[src/rtl/mc_pkg.sv]
// Shared types and constants for the multicycle controller.
// MC_JUMP_EN adds the JUMP state and makes opcode 000010 legal.
package mc_pkg;

   typedef enum logic [3:0] {
      S_FETCH  = 4'd0,
      S_DECODE = 4'd1,
      S_MEMADR = 4'd2,
      S_MEMRD  = 4'd3,
      S_MEMWB  = 4'd4,
      S_MEMWR  = 4'd5,
      S_EXEC   = 4'd6,
      S_ALUWB  = 4'd7,
      S_BRANCH = 4'd8,
`ifdef MC_JUMP_EN
      S_JUMP   = 4'd9,
`endif
      S_ADDIEX = 4'd10,
      S_ADDIWB = 4'd11
   } state_e;

   localparam logic [5:0] OP_R    = 6'b000000;
   localparam logic [5:0] OP_LW   = 6'b100011;
   localparam logic [5:0] OP_SW   = 6'b101011;
   localparam logic [5:0] OP_BEQ  = 6'b000100;
   localparam logic [5:0] OP_ADDI = 6'b001000;
   localparam logic [5:0] OP_J    = 6'b000010;

   localparam logic [1:0] ALUOP_ADD   = 2'b00;
   localparam logic [1:0] ALUOP_SUB   = 2'b01;
   localparam logic [1:0] ALUOP_FUNCT = 2'b10;

   localparam logic [1:0] PCSRC_ALU    = 2'b00;
   localparam logic [1:0] PCSRC_ALUOUT = 2'b01;
   localparam logic [1:0] PCSRC_JUMP   = 2'b10;

   localparam logic [1:0] SRCB_REG    = 2'b00;
   localparam logic [1:0] SRCB_FOUR   = 2'b01;
   localparam logic [1:0] SRCB_IMM    = 2'b10;
   localparam logic [1:0] SRCB_IMM_SH = 2'b11;

   typedef struct packed {
      logic       pc_write;
      logic       pc_write_cond;
      logic       ior_d;
      logic       mem_read;
      logic       mem_write;
      logic       ir_write;
      logic       memto_reg;
      logic       reg_write;
      logic       reg_dst;
      logic       alu_src_a;
      logic [1:0] pc_source;
      logic [1:0] alu_op;
      logic [1:0] alu_src_b;
      logic       illegal_op;
      logic       instr_done;
   } ctrl_t;

   function automatic logic op_legal(input logic [5:0] op);
      case (op)
         OP_R, OP_LW, OP_SW, OP_BEQ, OP_ADDI: return 1'b1;
`ifdef MC_JUMP_EN
         OP_J:                                return 1'b1;
`endif
         default:                             return 1'b0;
      endcase
   endfunction

endpackage

[src/rtl/multicycle_control_if.sv]
// Controller <-> datapath signal bundle; master is the controller side.
interface multicycle_control_if;
   logic [5:0] opcode;
   logic       mem_ready;
   logic       PCWrite, PCWriteCond, IorD, MemRead, MemWrite, IRWrite;
   logic       MemtoReg, RegWrite, RegDst, ALUSrcA;
   logic [1:0] PCSource, ALUOp, ALUSrcB;
   logic [3:0] state;
   logic       illegal_op;
   logic       instr_done;

   modport master (
      input  opcode, mem_ready,
      output PCWrite, PCWriteCond, IorD, MemRead, MemWrite, IRWrite,
             MemtoReg, RegWrite, RegDst, ALUSrcA, PCSource, ALUOp, ALUSrcB,
             state, illegal_op, instr_done
   );

   modport slave (
      output opcode, mem_ready,
      input  PCWrite, PCWriteCond, IorD, MemRead, MemWrite, IRWrite,
             MemtoReg, RegWrite, RegDst, ALUSrcA, PCSource, ALUOp, ALUSrcB,
             state, illegal_op, instr_done
   );
endinterface

[src/rtl/mc_output_decode.sv]
// Moore control decode from state (plus mem_ready handshakes); all zero while enable is low.
// MC_JUMP_EN adds the JUMP row.
module mc_output_decode
   import mc_pkg::*;
(
   input  state_e     state,
   input  logic       mem_ready,
   input  logic [5:0] opcode,
   input  logic       enable,
   output ctrl_t      ctrl
);

   ctrl_t raw;

   always_comb begin
      // NOTE: every field gets a default first so no path through the case infers a latch.
      raw = '0;
      case (state)
         S_FETCH: begin
            raw.mem_read  = 1'b1;
            raw.alu_src_b = SRCB_FOUR;
            raw.ir_write  = mem_ready;
            raw.pc_write  = mem_ready;
         end
         S_DECODE: begin
            raw.alu_src_b  = SRCB_IMM_SH;
            raw.illegal_op = !op_legal(opcode);
            raw.instr_done = !op_legal(opcode);
         end
         S_MEMADR, S_ADDIEX: begin
            raw.alu_src_a = 1'b1;
            raw.alu_src_b = SRCB_IMM;
         end
         S_MEMRD: begin
            raw.mem_read = 1'b1;
            raw.ior_d    = 1'b1;
         end
         S_MEMWR: begin
            raw.mem_write  = 1'b1;
            raw.ior_d      = 1'b1;
            raw.instr_done = mem_ready;
         end
         S_MEMWB: begin
            raw.memto_reg  = 1'b1;
            raw.reg_write  = 1'b1;
            raw.instr_done = 1'b1;
         end
         S_EXEC: begin
            raw.alu_src_a = 1'b1;
            raw.alu_op    = ALUOP_FUNCT;
         end
         S_ALUWB: begin
            raw.reg_dst    = 1'b1;
            raw.reg_write  = 1'b1;
            raw.instr_done = 1'b1;
         end
         S_ADDIWB: begin
            raw.reg_write  = 1'b1;
            raw.instr_done = 1'b1;
         end
         S_BRANCH: begin
            raw.alu_src_a     = 1'b1;
            raw.alu_op        = ALUOP_SUB;
            raw.pc_write_cond = 1'b1;
            raw.pc_source     = PCSRC_ALUOUT;
            raw.instr_done    = 1'b1;
         end
`ifdef MC_JUMP_EN
         S_JUMP: begin
            raw.pc_write   = 1'b1;
            raw.pc_source  = PCSRC_JUMP;
            raw.instr_done = 1'b1;
         end
`endif
         default: ;
      endcase
      // Reset gating is combinational so nothing fires while reset is held.
      ctrl = enable ? raw : '0;
   end

endmodule

[src/rtl/multicycle_control.sv]
// Multicycle CPU control FSM: state register and next-state logic only.
// MC_JUMP_EN enables the j instruction (otherwise opcode 000010 is illegal).
module multicycle_control
   import mc_pkg::*;
(
   input  logic                  clk,
   input  logic                  reset,
   multicycle_control_if.master  bus
);

   state_e state_q, state_d;
   ctrl_t  ctrl;

   always_comb begin
      state_d = state_q;
      case (state_q)
         S_FETCH:  if (bus.mem_ready) state_d = S_DECODE;
         S_DECODE: begin
            case (bus.opcode)
               OP_LW, OP_SW: state_d = S_MEMADR;
               OP_R:         state_d = S_EXEC;
               OP_BEQ:       state_d = S_BRANCH;
               OP_ADDI:      state_d = S_ADDIEX;
`ifdef MC_JUMP_EN
               OP_J:         state_d = S_JUMP;
`endif
               default:      state_d = S_FETCH;
            endcase
         end
         S_MEMADR: begin
            if (bus.opcode == OP_LW)      state_d = S_MEMRD;
            else if (bus.opcode == OP_SW) state_d = S_MEMWR;
            else                          state_d = S_FETCH;
         end
         S_MEMRD:  if (bus.mem_ready) state_d = S_MEMWB;
         S_MEMWR:  if (bus.mem_ready) state_d = S_FETCH;
         S_EXEC:   state_d = S_ALUWB;
         S_ADDIEX: state_d = S_ADDIWB;
         // Write-back, branch, jump and any unused encoding all return to FETCH.
         default:  state_d = S_FETCH;
      endcase
   end

   // NOTE: sequential state uses non-blocking assignments so every flop samples pre-edge values.
   always_ff @(posedge clk or negedge reset) begin
      if (!reset) state_q <= S_FETCH;
      else        state_q <= state_d;
   end

   mc_output_decode u_output_decode (
      .state     (state_q),
      .mem_ready (bus.mem_ready),
      .opcode    (bus.opcode),
      .enable    (reset),
      .ctrl      (ctrl)
   );

   assign bus.PCWrite     = ctrl.pc_write;
   assign bus.PCWriteCond = ctrl.pc_write_cond;
   assign bus.IorD        = ctrl.ior_d;
   assign bus.MemRead     = ctrl.mem_read;
   assign bus.MemWrite    = ctrl.mem_write;
   assign bus.IRWrite     = ctrl.ir_write;
   assign bus.MemtoReg    = ctrl.memto_reg;
   assign bus.RegWrite    = ctrl.reg_write;
   assign bus.RegDst      = ctrl.reg_dst;
   assign bus.ALUSrcA     = ctrl.alu_src_a;
   assign bus.PCSource    = ctrl.pc_source;
   assign bus.ALUOp       = ctrl.alu_op;
   assign bus.ALUSrcB     = ctrl.alu_src_b;
   assign bus.illegal_op  = ctrl.illegal_op;
   assign bus.instr_done  = ctrl.instr_done;
   assign bus.state       = state_q;

endmodule

[src/flat_wrapper.sv]
// flat-port wrapper written by rule: the top's interface ports become plain ports
module multicycle_control_flat import mc_pkg::*;
  (clk, reset, bus_opcode, bus_mem_ready, bus_PCWrite, bus_PCWriteCond, bus_IorD, bus_MemRead, bus_MemWrite, bus_IRWrite, bus_MemtoReg, bus_RegWrite, bus_RegDst, bus_ALUSrcA, bus_PCSource, bus_ALUOp, bus_ALUSrcB, bus_state, bus_illegal_op, bus_instr_done);
  multicycle_control_if bus_i ();
  input  logic clk;
  input  logic reset;
  input wire logic [$bits(bus_i.opcode)-1:0] bus_opcode;
  input wire logic [$bits(bus_i.mem_ready)-1:0] bus_mem_ready;
  output wire logic [$bits(bus_i.PCWrite)-1:0] bus_PCWrite;
  output wire logic [$bits(bus_i.PCWriteCond)-1:0] bus_PCWriteCond;
  output wire logic [$bits(bus_i.IorD)-1:0] bus_IorD;
  output wire logic [$bits(bus_i.MemRead)-1:0] bus_MemRead;
  output wire logic [$bits(bus_i.MemWrite)-1:0] bus_MemWrite;
  output wire logic [$bits(bus_i.IRWrite)-1:0] bus_IRWrite;
  output wire logic [$bits(bus_i.MemtoReg)-1:0] bus_MemtoReg;
  output wire logic [$bits(bus_i.RegWrite)-1:0] bus_RegWrite;
  output wire logic [$bits(bus_i.RegDst)-1:0] bus_RegDst;
  output wire logic [$bits(bus_i.ALUSrcA)-1:0] bus_ALUSrcA;
  output wire logic [$bits(bus_i.PCSource)-1:0] bus_PCSource;
  output wire logic [$bits(bus_i.ALUOp)-1:0] bus_ALUOp;
  output wire logic [$bits(bus_i.ALUSrcB)-1:0] bus_ALUSrcB;
  output wire logic [$bits(bus_i.state)-1:0] bus_state;
  output wire logic [$bits(bus_i.illegal_op)-1:0] bus_illegal_op;
  output wire logic [$bits(bus_i.instr_done)-1:0] bus_instr_done;
  assign bus_i.opcode = bus_opcode;
  assign bus_i.mem_ready = bus_mem_ready;
  assign bus_PCWrite = bus_i.PCWrite;
  assign bus_PCWriteCond = bus_i.PCWriteCond;
  assign bus_IorD = bus_i.IorD;
  assign bus_MemRead = bus_i.MemRead;
  assign bus_MemWrite = bus_i.MemWrite;
  assign bus_IRWrite = bus_i.IRWrite;
  assign bus_MemtoReg = bus_i.MemtoReg;
  assign bus_RegWrite = bus_i.RegWrite;
  assign bus_RegDst = bus_i.RegDst;
  assign bus_ALUSrcA = bus_i.ALUSrcA;
  assign bus_PCSource = bus_i.PCSource;
  assign bus_ALUOp = bus_i.ALUOp;
  assign bus_ALUSrcB = bus_i.ALUSrcB;
  assign bus_state = bus_i.state;
  assign bus_illegal_op = bus_i.illegal_op;
  assign bus_instr_done = bus_i.instr_done;
  multicycle_control u_core (.clk(clk), .reset(reset), .bus(bus_i));
endmodule
[config.mk]
export PLATFORM = ihp-sg13g2
export DESIGN_NAME = multicycle_control_flat
export DESIGN_NICKNAME = d
export VERILOG_FILES = /design/src/rtl/mc_pkg.sv /design/src/rtl/multicycle_control_if.sv /design/src/rtl/mc_output_decode.sv /design/src/rtl/multicycle_control.sv /design/src/flat_wrapper.sv
export SDC_FILE = /design/constraint.sdc
export NUM_CORES = 1
export LEC_CHECK = 0
export ABC_AREA = 1
export BUFFER_PORTS_ARGS = -buffer_cell sg13g2_buf_2
export CORE_AREA = 20 20 83 86
export DETAILED_ROUTE_END_ITERATION = 12
export DIE_AREA = 0 0 103 106
export GPL_ROUTABILITY_DRIVEN = 0
export HOLD_SLACK_MARGIN = 0.1
export PLACE_DENSITY = 0.55
export SETUP_SLACK_MARGIN = 0.2
export SLEW_MARGIN = 20
export SYNTH_ARGS = -nofsm -noshare
export SYNTH_HDL_FRONTEND = slang
export SYNTH_HIERARCHICAL = 1
export SYNTH_SLANG_ARGS = --single-unit
[constraint.sdc]
create_clock -name clk -period 0.93 [get_ports clk]
set_clock_uncertainty 0.2 [all_clocks]
set_input_delay 0.0465 -clock clk [delete_from_list [all_inputs] [get_ports clk]]
set_output_delay 0.0465 -clock clk [all_outputs]
set_load 0.1 [all_outputs]
==> flow_summary.yaml, run 1 <==
die:
  floorplan.rows: 16
  start_util: 0.293
  core_area_mm2: 0.00377
  die_area_mm2: 0.0109
  taps: 0
  die_y_um: 106
  top_ports: 31
  die_x_um: 103
global_routing:
  antenna_found_initial: 0
  wire_length_of_the_first_global_routing_pass_um: 5820
  via_count_of_the_first_global_routing_pass: 926
  global_route.usage.total: 0.0479
  total_congestion_overflow: 0
  grt_max_degree: 8
timing:
  final.min_clock_period_ns: 1.23
  timing.final.crit_share: 1.32
  final_hold_viol_count: 2
  achievable-frequency_ghz: 0.814
  worst_slew_pin_slew_ns: 0.216
  setup_violations: 21
  setup_ws_ns: -0.299
  worst_slew_margin_rel: 0.914
  finalHoldWorstSlack_ns: -0.0257
  timing.final.max_slew_violations: 0
  fanout_violations: 0
  grt_setup_unrepaired: "yes"
logic_synthesis:
  synthesis.nets: 123
  syn_avg_cell_area_um2: 9.71
  synth.largest_area_cell: "dfrbpq_1"
  post_synthesis_instance_total: 114
  cells_taking_the_most_area_after_synthesis: "dfrbpq_1, nor2_1, nand2_1"
  ys_seq_area_frac: 0.177
  primary_flip_flop_cell_chosen_by_synthesis_mapping: "dfrbpq_1"
  synth_top_area_share: 0.177
  yosysUniqueCellTypes: 21
  ys_ff_latch: 4
  yosysWarnings: 5
  syn-cell-area_mm2: 0.00111
routing:
  route.final.wire_length_um: 3980
  drc: 0
  drt_pass1_iterations: 4
  vias: 950
  dr.first_iter.drc_count: 54
  detail_routed_net_length_per_standard_cell_um: 20.9
  wl_metal4_um: 51
  drt-vias-per-instance: 4.97
  metal2_length_um: 2410
  metal3_wirelength_um: 1520
  ant_nets: 0
clock_tree:
  cts_root_buffer: "buf_2"
  later_pin_clock_latency_in_the_skew_report_ns: 0.14
  clock_tree.htree_level_count: 1
  clkTransAtPathRegs_ns: 0.03
  tritoncts.num_buffers: 3
  cts_tree: "done"
  cts.sinks: 4
  clock_path_buffers: 2
critical_path:
  cp.arrival_ns: 0.98
  startpoint_type: "flip-flop"
  critPathMaxStageDelay_ns: 0.20
  type_of_destination_of_the_critical_path: "primary output"
  critPathSlowestCell: "dfrbpq_2"
  timing_worst_setup_path_type: "reg -> out"
  critical_path.cell_chain: "nor2_2, nand2_2, buf_8, o21ai_1, buf_2, buf_16"
  rr_endpoint: "u_core/bus.state[2]"
  worst-r2r-cell-count: 11
  max_fanout_on_critical_path: 4
  critical_path_data_required_time_ns: 0.68
  reg2reg_setup_slack_ns: -0.25
  rr_startpoint: "u_core/bus.state[3]"
pwr:
  max-vdd-ir-drop_mv: 9.45
  seq_power_share: 0.148
  p_leak_nw: 106
  power_switching_w: 0.000929
  power.combinational.fraction: 0.800
  power_density_mw_per_mm2: 732
  power.switching_fraction: 0.440
  pwr-share-clk: 0.052
  internal-power_w: 0.00118
worst_hold_path:
  hold_path_class: "in -> reg"
  min_path_cells: 4
  min_to: "u_core/bus.state[0]"
  holdCritStartpoint: "bus_mem_ready"
status:
  outcome: "finished with violations"
  violations: "negative hold slack, negative setup slack"
cells_and_area:
  largest_reg_flops: 4
  fin_nets: 202
  antenna_cells_inserted: 0
  flow.area_growth_from_synthesis_pct: 161
  fin_cells: 191
  layout_common_cells: "buf_1, buf_2, buf_16"
  final_common_cell: "buf_1"
  post_route_cells_drive_above_1_share: 0.539
  layout.filler_cells: 148
job:
  max_cap_violations: 0
placement:
  post-place-cells: 174
  dp_hpwl_um: 2950
  io_buffer_count: 29
  post-place-ws_ns: -0.149
## area by class of cell
| cell class | count | area (µm²) | area share |
|---|---|---|---|
| flip-flops and latches | 4 | 203 | 0.0704 |
| tie cells | 1 | 7.26 | 0.00252 |
| repair buffers | 78 | 1630 | 0.566 |
| inverters | 21 | 194 | 0.0673 |
| clock buffers | 3 | 27.2 | 0.00943 |
| multi-input cells | 84 | 820 | 0.284 |
## power groups by stage
stage | sequential, W | combinational [W] | clock, W
6_report | 0.000313 | 0.00169 | 0.000109
5_1_grt | 0.000315 | 0.00176 | 0.000120
2_1_floorplan | 0.000438 | 0.000602 | 0
4_1_cts | 0.000310 | 0.00153 | 0.000112
3_3_place_gp | 0.000319 | 0.00134 | 0
3_5_place_dp | 0.000320 | 0.00135 | 0
## cells by family after synthesis
group | share of synthesized area
other cells | 0.00656
simple gates | 0.598
flops | 0.177
buf+inv | 0.148
compound gates | 0.0574
xor+xnor | 0.0131
## how the worst max path moves through the flow
stage                         from                   to  slack (ns)
2_1_floorplan  u_core/bus.state[2]             bus_IorD       -0.76
3_3_place_gp   u_core/bus.state[3]  u_core/bus.state[2]       -0.12
3_5_place_dp   u_core/bus.state[3]  u_core/bus.state[2]       -0.15
4_1_cts        u_core/bus.state[2]       bus_ALUSrcB[1]       -0.26
5_1_grt        u_core/bus.state[2]       bus_ALUSrcB[1]       -0.37
6_report       u_core/bus.state[2]       bus_ALUSrcB[1]       -0.30
## repair_timing
| action | CTS | global route |
|---|---|---|
| pin swaps | 14 | 10 |
| gates resized for setup | 30 | 13 |
| endpoints found under the hold margin | 8 | 8 |
| setup buffers | 11 | 3 |
| endpoints found under the setup margin | 25 | 25 |
## worst max-delay path, delay by kind of cell (launching register included)
| family | cells | cell delay (ns) |
|---|---|---|
| simple gates | 2 | 0.22 |
| compound gates | 1 | 0.10 |
| buf+inv | 3 | 0.32 |
| flops | 1 | 0.20 |
## synthesized netlist by cell type, types with 2 or more instances
| library cell | number |
|---|---|
| a21oi_1 | 3 |
| nor2_2 | 5 |
| nand3_1 | 11 |
| o21ai_1 | 4 |
| buf_1 | 4 |
| nor3_1 | 4 |
| inv_2 | 2 |
| nand2_2 | 5 |
| dfrbpq_1 | 4 |
| nor2_1 | 20 |
| inv_1 | 16 |
| nor2b_1 | 4 |
| nor3_2 | 2 |
| nand2_1 | 19 |
| inv_4 | 3 |
| nand2b_1 | 3 |
## per-stage QoR
stage	TNS, ns	instance area [µm²]	util	total power [W]	hold slack (ns)
after floorplan	-7.66	1280	-	0.00104	-0.0564
after global placement	-1.38	2390	0.632	0.00165	0.103
after detailed placement	-1.61	2390	0.632	0.00167	0.114
after CTS	-4.11	2730	0.723	0.00195	-0.0352
after global routing	-6.23	2880	0.764	0.00219	-0.0243
final	-4.93	2880	0.764	0.00211	-0.0257
## layer usage
metal	up-vias	track usage	share of wire
Metal5	-	0	0
Metal4	0	0	0.013
Metal3	14	0.0645	0.38
Metal2	435	0.138	0.61
Metal1	501	-	-
Note: power is estimated with default switching activity, not from simulation.
==> run 2: changes to the inputs <==
--- a/config.mk
+++ b/config.mk
@@ -7,12 +7,12 @@
 export LEC_CHECK = 0
 export ABC_AREA = 1
 export BUFFER_PORTS_ARGS = -buffer_cell sg13g2_buf_2
-export CORE_AREA = 20 20 83 86
+export CORE_AREA = 24 24 87 90
 export DETAILED_ROUTE_END_ITERATION = 12
-export DIE_AREA = 0 0 103 106
+export DIE_AREA = 0 0 111 114
 export GPL_ROUTABILITY_DRIVEN = 0
 export HOLD_SLACK_MARGIN = 0.1
-export PLACE_DENSITY = 0.55
+export PLACE_DENSITY = 0.53
 export SETUP_SLACK_MARGIN = 0.2
 export SLEW_MARGIN = 20
 export SYNTH_ARGS = -nofsm -noshare
==> constraint.sdc (replaced) <==
create_clock -name clk -period 1.36 [get_ports clk]
set_clock_uncertainty 0.2 [all_clocks]
set_input_delay 0.068 -clock clk [delete_from_list [all_inputs] [get_ports clk]]
set_output_delay 0.068 -clock clk [all_outputs]
set_load 0.1 [all_outputs]
==> run 2 against run 1 <==
The run now ends clean. Combinational power decreased by 53%. Flip-flop and latch count is the same. Critical endpoint is now bus_instr_done. First-iteration DRC count is 20% lower. Routed wire length decreased by 8.4%.
==> flow_summary.yaml, run 2 (synthesized netlist as in run 1, its figures left out) <==
routing:
  dr.first_iter.drc_count: 43
  drt-vias-per-instance: 5.22
  detail_routed_net_length_per_standard_cell_um: 20.7
  drt_pass1_iterations: 4
  vias: 918
  ant_nets: 0
  drc: 0
  route.final.wire_length_um: 3650
clock_tree:
  clock_tree.htree_level_count: 1
  cts_tree: "done"
  cts.sinks: 4
  clkTransAtPathRegs_ns: 0.03
  tritoncts.num_buffers: 3
  later_pin_clock_latency_in_the_skew_report_ns: 0.14
  cts_root_buffer: "buf_2"
  clock_path_buffers: 2
critical_path:
  critPathSlowestCell: "dfrbpq_2"
  cp.arrival_ns: 0.95
  timing_worst_setup_path_type: "reg -> out"
  critPathMaxStageDelay_ns: 0.23
  critical_path_data_required_time_ns: 1.09
  startpoint_type: "flip-flop"
  worst_path_most_repeated_cell: "nand3_1"
  cp_num_buf_inv: 2
  reg2reg_setup_slack_ns: 0.17
  critical_path.cell_chain: "nor2_2, nand3_1, buf_4, nor2b_1, nand3_1, buf_8"
  worst_path_dominant_cell_family: "simple AND/OR/NAND/NOR gates"
  max_fanout_on_critical_path: 7
  type_of_destination_of_the_critical_path: "primary output"
pwr:
  power.combinational.fraction: 0.731
  report.power.total_w: 0.00108
  max-vdd-ir-drop_mv: 2.86
  power_switching_w: 0.000557
  power_density_mw_per_mm2: 506
  power.switching_fraction: 0.517
  internal-power_w: 0.000520
  pwr-share-clk: 0.069
  seq_power_share: 0.200
  p_leak_nw: 125
die:
  die_area_mm2: 0.0127
  die_x_um: 111
  taps: 0
  die_y_um: 114
  start_util: 0.291
  core_area_mm2: 0.00380
  floorplan.rows: 16
  top_ports: 31
cells_and_area:
  fin_nets: 187
  flow.area_growth_from_synthesis_pct: 92.5
  finalInstanceArea_mm2: 0.00213
  layout_common_cells: "buf_1, buf_2, buf_8"
  finalCoreUtilization: 0.560
  antenna_cells_inserted: 0
  largest_reg_flops: 4
  final_common_cell: "buf_1"
  post_route_cells_drive_above_1_share: 0.489
  layout.filler_cells: 239
placement:
  dpl_cell_area_mm2: 0.00144
  io_buffer_count: 29
  post-place-ws_ns: 0.204
  dp_hpwl_um: 2530
timing:
  setup_ws_ns: 0.147
  fanout_violations: 0
  timing.final.crit_share: 0.892
  achievable-frequency_ghz: 0.824
  worst_slew_margin_rel: 0.913
  setup_violations: 0
  timing.final.max_slew_violations: 0
  final.min_clock_period_ns: 1.21
  worst_slew_pin_slew_ns: 0.219
  final_hold_viol_count: 0
  grt_setup_unrepaired: "yes"
  setup-tns-final_ns: 0
global_routing:
  total_congestion_overflow: 0
  grt_max_degree: 8
  wire_length_of_the_first_global_routing_pass_um: 5180
  antenna_found_initial: 0
  via_count_of_the_first_global_routing_pass: 868
  global_route.usage.total: 0.0365
job:
  max_cap_violations: 0
status:
  outcome: "finished clean"
worst_hold_path:
  hold_path_class: "in -> reg"
==> run 2: changes by cell type in the layout (fill, tap and decap cells not counted), moves of 2 or more <==
cell,delta
buf_1,-3
buf_8,+4
buf_2,-2
dlygate4sd3_1,+5
inv_4,+2
inv_8,-4
buf_16,-19
==> run 2: layout make-up <==
type / instances / area, µm² / area share
clock buffers: 3 / 27.2 / 0.0128
tie cells: 1 / 7.26 / 0.00341
multi-input cells: 84 / 829 / 0.389
repair buffers: 63 / 907 / 0.426
inverters: 21 / 156 / 0.0733
flip-flops and latches: 4 / 203 / 0.0954
==> run 2: final timing paths <==
check                                          from             endpoint  cells after the start
worst max-delay path            u_core/bus.state[1]       bus_instr_done                      6
worst min register to register  u_core/bus.state[2]  u_core/bus.state[2]                      3
max in group asynchronous                     reset  u_core/bus.state[2]                      2
min in group asynchronous                     reset  u_core/bus.state[3]                      2
worst min-delay path                  bus_opcode[3]  u_core/bus.state[1]                      5
worst max register to register  u_core/bus.state[3]  u_core/bus.state[2]                     11
==> run 2: timing repair <==
action	4_1_cts	5_1_grt
setup buffers	15	11
gates resized for setup	17	38
endpoints found under the setup margin	16	21
pin swaps	4	8
hold buffers	5	0
hold endpoints to repair	8	0
==> run 2: stage by stage <==
stage	hold WS [ns]	instances
2_1_floorplan	-0.0349	114
3_3_place_gp	0.0832	142
3_5_place_dp	0.0843	142
4_1_cts	0.115	165
5_1_grt	0.125	176
6_report	0.0838	176
==> run 2: routing by layer <==
| metal | track usage | routed length (µm) | vias up |
|---|---|---|---|
| Metal1 | - | - | 471 |
| Metal2 | 0.0976 | 2070 | 424 |
| Metal3 | 0.0543 | 1450 | 23 |
| Metal4 | 0 | 122 | 0 |
| Metal5 | 0 | 0 | - |
==> run 2: power groups by stage <==
| stage | clock (W) | combinational, W | sequential (W) |
|---|---|---|---|
| after CTS | 0.0000740 | 0.000680 | 0.000217 |
| after floorplan | 0 | 0.000390 | 0.000300 |
| after global routing | 0.0000804 | 0.000830 | 0.000219 |
| after global placement | 0 | 0.000597 | 0.000222 |
| final | 0.0000741 | 0.000787 | 0.000216 |
| after detailed placement | 0 | 0.000599 | 0.000222 |
==> run 2: tightest hold or removal path, delay by kind of cell <==
kind | cells | cell delay [ns]
buffers and inverters | 1 | 0.06
AND/OR/NAND/NOR | 4 | 0.25
==> run 3: changes to the inputs <==
==> constraint.sdc (replaced) <==
create_clock -name clk -period 1.6 [get_ports clk]
set_clock_uncertainty 0.2 [all_clocks]
set_input_delay 0.08 -clock clk [delete_from_list [all_inputs] [get_ports clk]]
set_output_delay 0.08 -clock clk [all_outputs]
set_load 0.1 [all_outputs]
==> run 3 against run 2 <==
Setup slack improved by 0.12 ns. Routed wire length fell by 14%. Non-clock buffer count fell by 23. Final cell count fell by 13%. Hold slack improved by 0.026 ns. Via count fell by 14%. Cell area fell by 26%. First-iteration DRC count rose by 2.3%. Clock power fell by 20%. Combinational power fell by 35%. Clock-buffer cell count did not move. Global-route usage fell by 0.16 points.
==> flow_summary.yaml, run 3 (synthesized netlist as in run 1, its figures left out) <==
critical_path:
  max_fanout_on_critical_path: 7
  cp.arrival_ns: 1.05
  critical_path.cell_chain: "buf_1, nand2_1, nor2b_1, nor2_1, nand2_1, nand3_1, buf_4"
  critPathMaxStageDelay_ns: 0.22
  startpoint_type: "flip-flop"
  critPathSlowestCell: "dfrbpq_2"
  timing_worst_setup_path_type: "reg -> out"
  reg2reg_setup_slack_ns: 0.41
  worst-r2r-cell-count: 9
  critical_path_data_required_time_ns: 1.32
  worst_path_most_repeated_cell: "nand2_1"
  type_of_destination_of_the_critical_path: "primary output"
worst_hold_path:
  min_path_cells: 6
  hold_path_class: "in -> reg"
timing:
  final_hold_viol_count: 0
  timing.final.max_slew_violations: 0
  worst_slew_margin_rel: 0.911
  worst_slew_pin_slew_ns: 0.222
  finalHoldWorstSlack_ns: 0.110
  fanout_violations: 0
  timing.final.crit_share: 0.833
  final.min_clock_period_ns: 1.33
  achievable-frequency_ghz: 0.751
  grt_setup_unrepaired: "yes"
  setup_violations: 0
clock_tree:
  tritoncts.num_buffers: 3
  cts_root_buffer: "buf_2"
  cts.sinks: 4
  clock_tree.htree_level_count: 1
  later_pin_clock_latency_in_the_skew_report_ns: 0.13
  clock_path_buffers: 2
  cts_tree: "done"
  clkTransAtPathRegs_ns: 0.03
routing:
  dr.first_iter.drc_count: 44
  drt_pass1_iterations: 4
  route.final.wire_length_um: 3130
  drt-vias-per-instance: 5.16
  ant_nets: 0
  drc: 0
  detail_routed_net_length_per_standard_cell_um: 20.4
  vias: 790
pwr:
  p_leak_nw: 144
  report.power.total_w: 0.000760
  max-vdd-ir-drop_mv: 14.2
  power_density_mw_per_mm2: 485
global_routing:
  wire_length_of_the_first_global_routing_pass_um: 4970
  total_congestion_overflow: 0
  via_count_of_the_first_global_routing_pass: 802
  global_route.usage.total: 0.0348
  use_metal4: 0
  antenna_found_initial: 0
  gr-usage-metal2: 0.0860
  globalRoute.busiestLayer: "Metal2"
  grt_use_metal3: 0.0571
  grt_max_degree: 9
cells_and_area:
  flow.area_growth_from_synthesis_pct: 41.5
  fin_nets: 164
  post_route_cells_drive_above_1_share: 0.405
  final_common_cell: "buf_2"
  antenna_cells_inserted: 0
  layout.filler_cells: 271
  layout_common_cells: "buf_2, nand2_1, nor2_1"
  largest_reg_flops: 4
status:
  outcome: "finished clean"
die:
  die_area_mm2: 0.0127
  die_x_um: 111
  top_ports: 31
  core_area_mm2: 0.00380
  taps: 0
  die_y_um: 114
  start_util: 0.291
  floorplan.rows: 16
placement:
  io_buffer_count: 29
  dp_hpwl_um: 2640
job:
  max_cap_violations: 0
[run 3: changes by cell type in the layout (fill, tap and decap cells not counted), moves of 3 or more]
cell and delta:
nor2_2 -5, nor3_2 -3, buf_16 -3, buf_1 -17, buf_4 +3, buf_2 +8, nor2_1 +5, nand2_2 -4
nand2_1 +4, buf_8 -15, nor3_1 +3, inv_1 +3, inv_4 -4
[run 3: path summary, 6_finish.rpt]
kind                                        to                 from
max                             bus_instr_done  u_core/bus.state[1]
min                        u_core/bus.state[3]        bus_opcode[4]
max reg2reg                u_core/bus.state[2]  u_core/bus.state[0]
min reg2reg                u_core/bus.state[2]  u_core/bus.state[2]
max in group asynchronous  u_core/bus.state[2]                reset
min in group asynchronous  u_core/bus.state[3]                reset
[run 3: power by group]
| part | internal [W] | switching [W] |
|---|---|---|
| Clock | 0.0000365 | 0.0000225 |
| Sequential | 0.000164 | 0.0000219 |
| Combinational | 0.000131 | 0.000384 |
| Total | 0.000332 | 0.000428 |
[run 3: metrics by stage]
stage,cells,setup TNS [ns],utilization,cell area (µm²),setup slack [ns]
finish,153,0,0.412,1570,0.268
floorplan,114,-0.269,-,1160,-0.127
CTS,151,0,0.400,1520,0.233
global placement,142,0,0.367,1400,0.394
detailed placement,142,0,0.367,1400,0.384
global route,153,0,0.412,1570,0.172
[run 3: area by class of cell]
| cell class | count | area, µm² | share of cell area |
|---|---|---|---|
| timing repair buffer | 40 | 426 | 0.272 |
| clock buffer | 3 | 27.2 | 0.0174 |
| tie | 1 | 7.26 | 0.00463 |
| sequential | 4 | 203 | 0.130 |
| inverter | 21 | 136 | 0.0869 |
| multi-input combinational | 84 | 766 | 0.489 |
[run 3: routing by layer]
layer	wire, µm	vias to the layer above	share of wire
Metal4	36	0	0.012
Metal2	1490	358	0.48
Metal1	-	425	-
Metal3	1600	7	0.51
Metal5	0	-	0
[run 3: what timing repair did]
action,in CTS,in global routing
gates resized for setup,0,4
endpoints found under the setup margin,0,5
setup buffers,0,2
endpoints found under the hold margin,8,0
hold buffers,6,0
[run 3: critical path, delay by kind of cell (launching register included)]
family	cells	cell delay [ns]
buffers and inverters	2	0.29
AND/OR/NAND/NOR	5	0.41
flip-flops	1	0.22
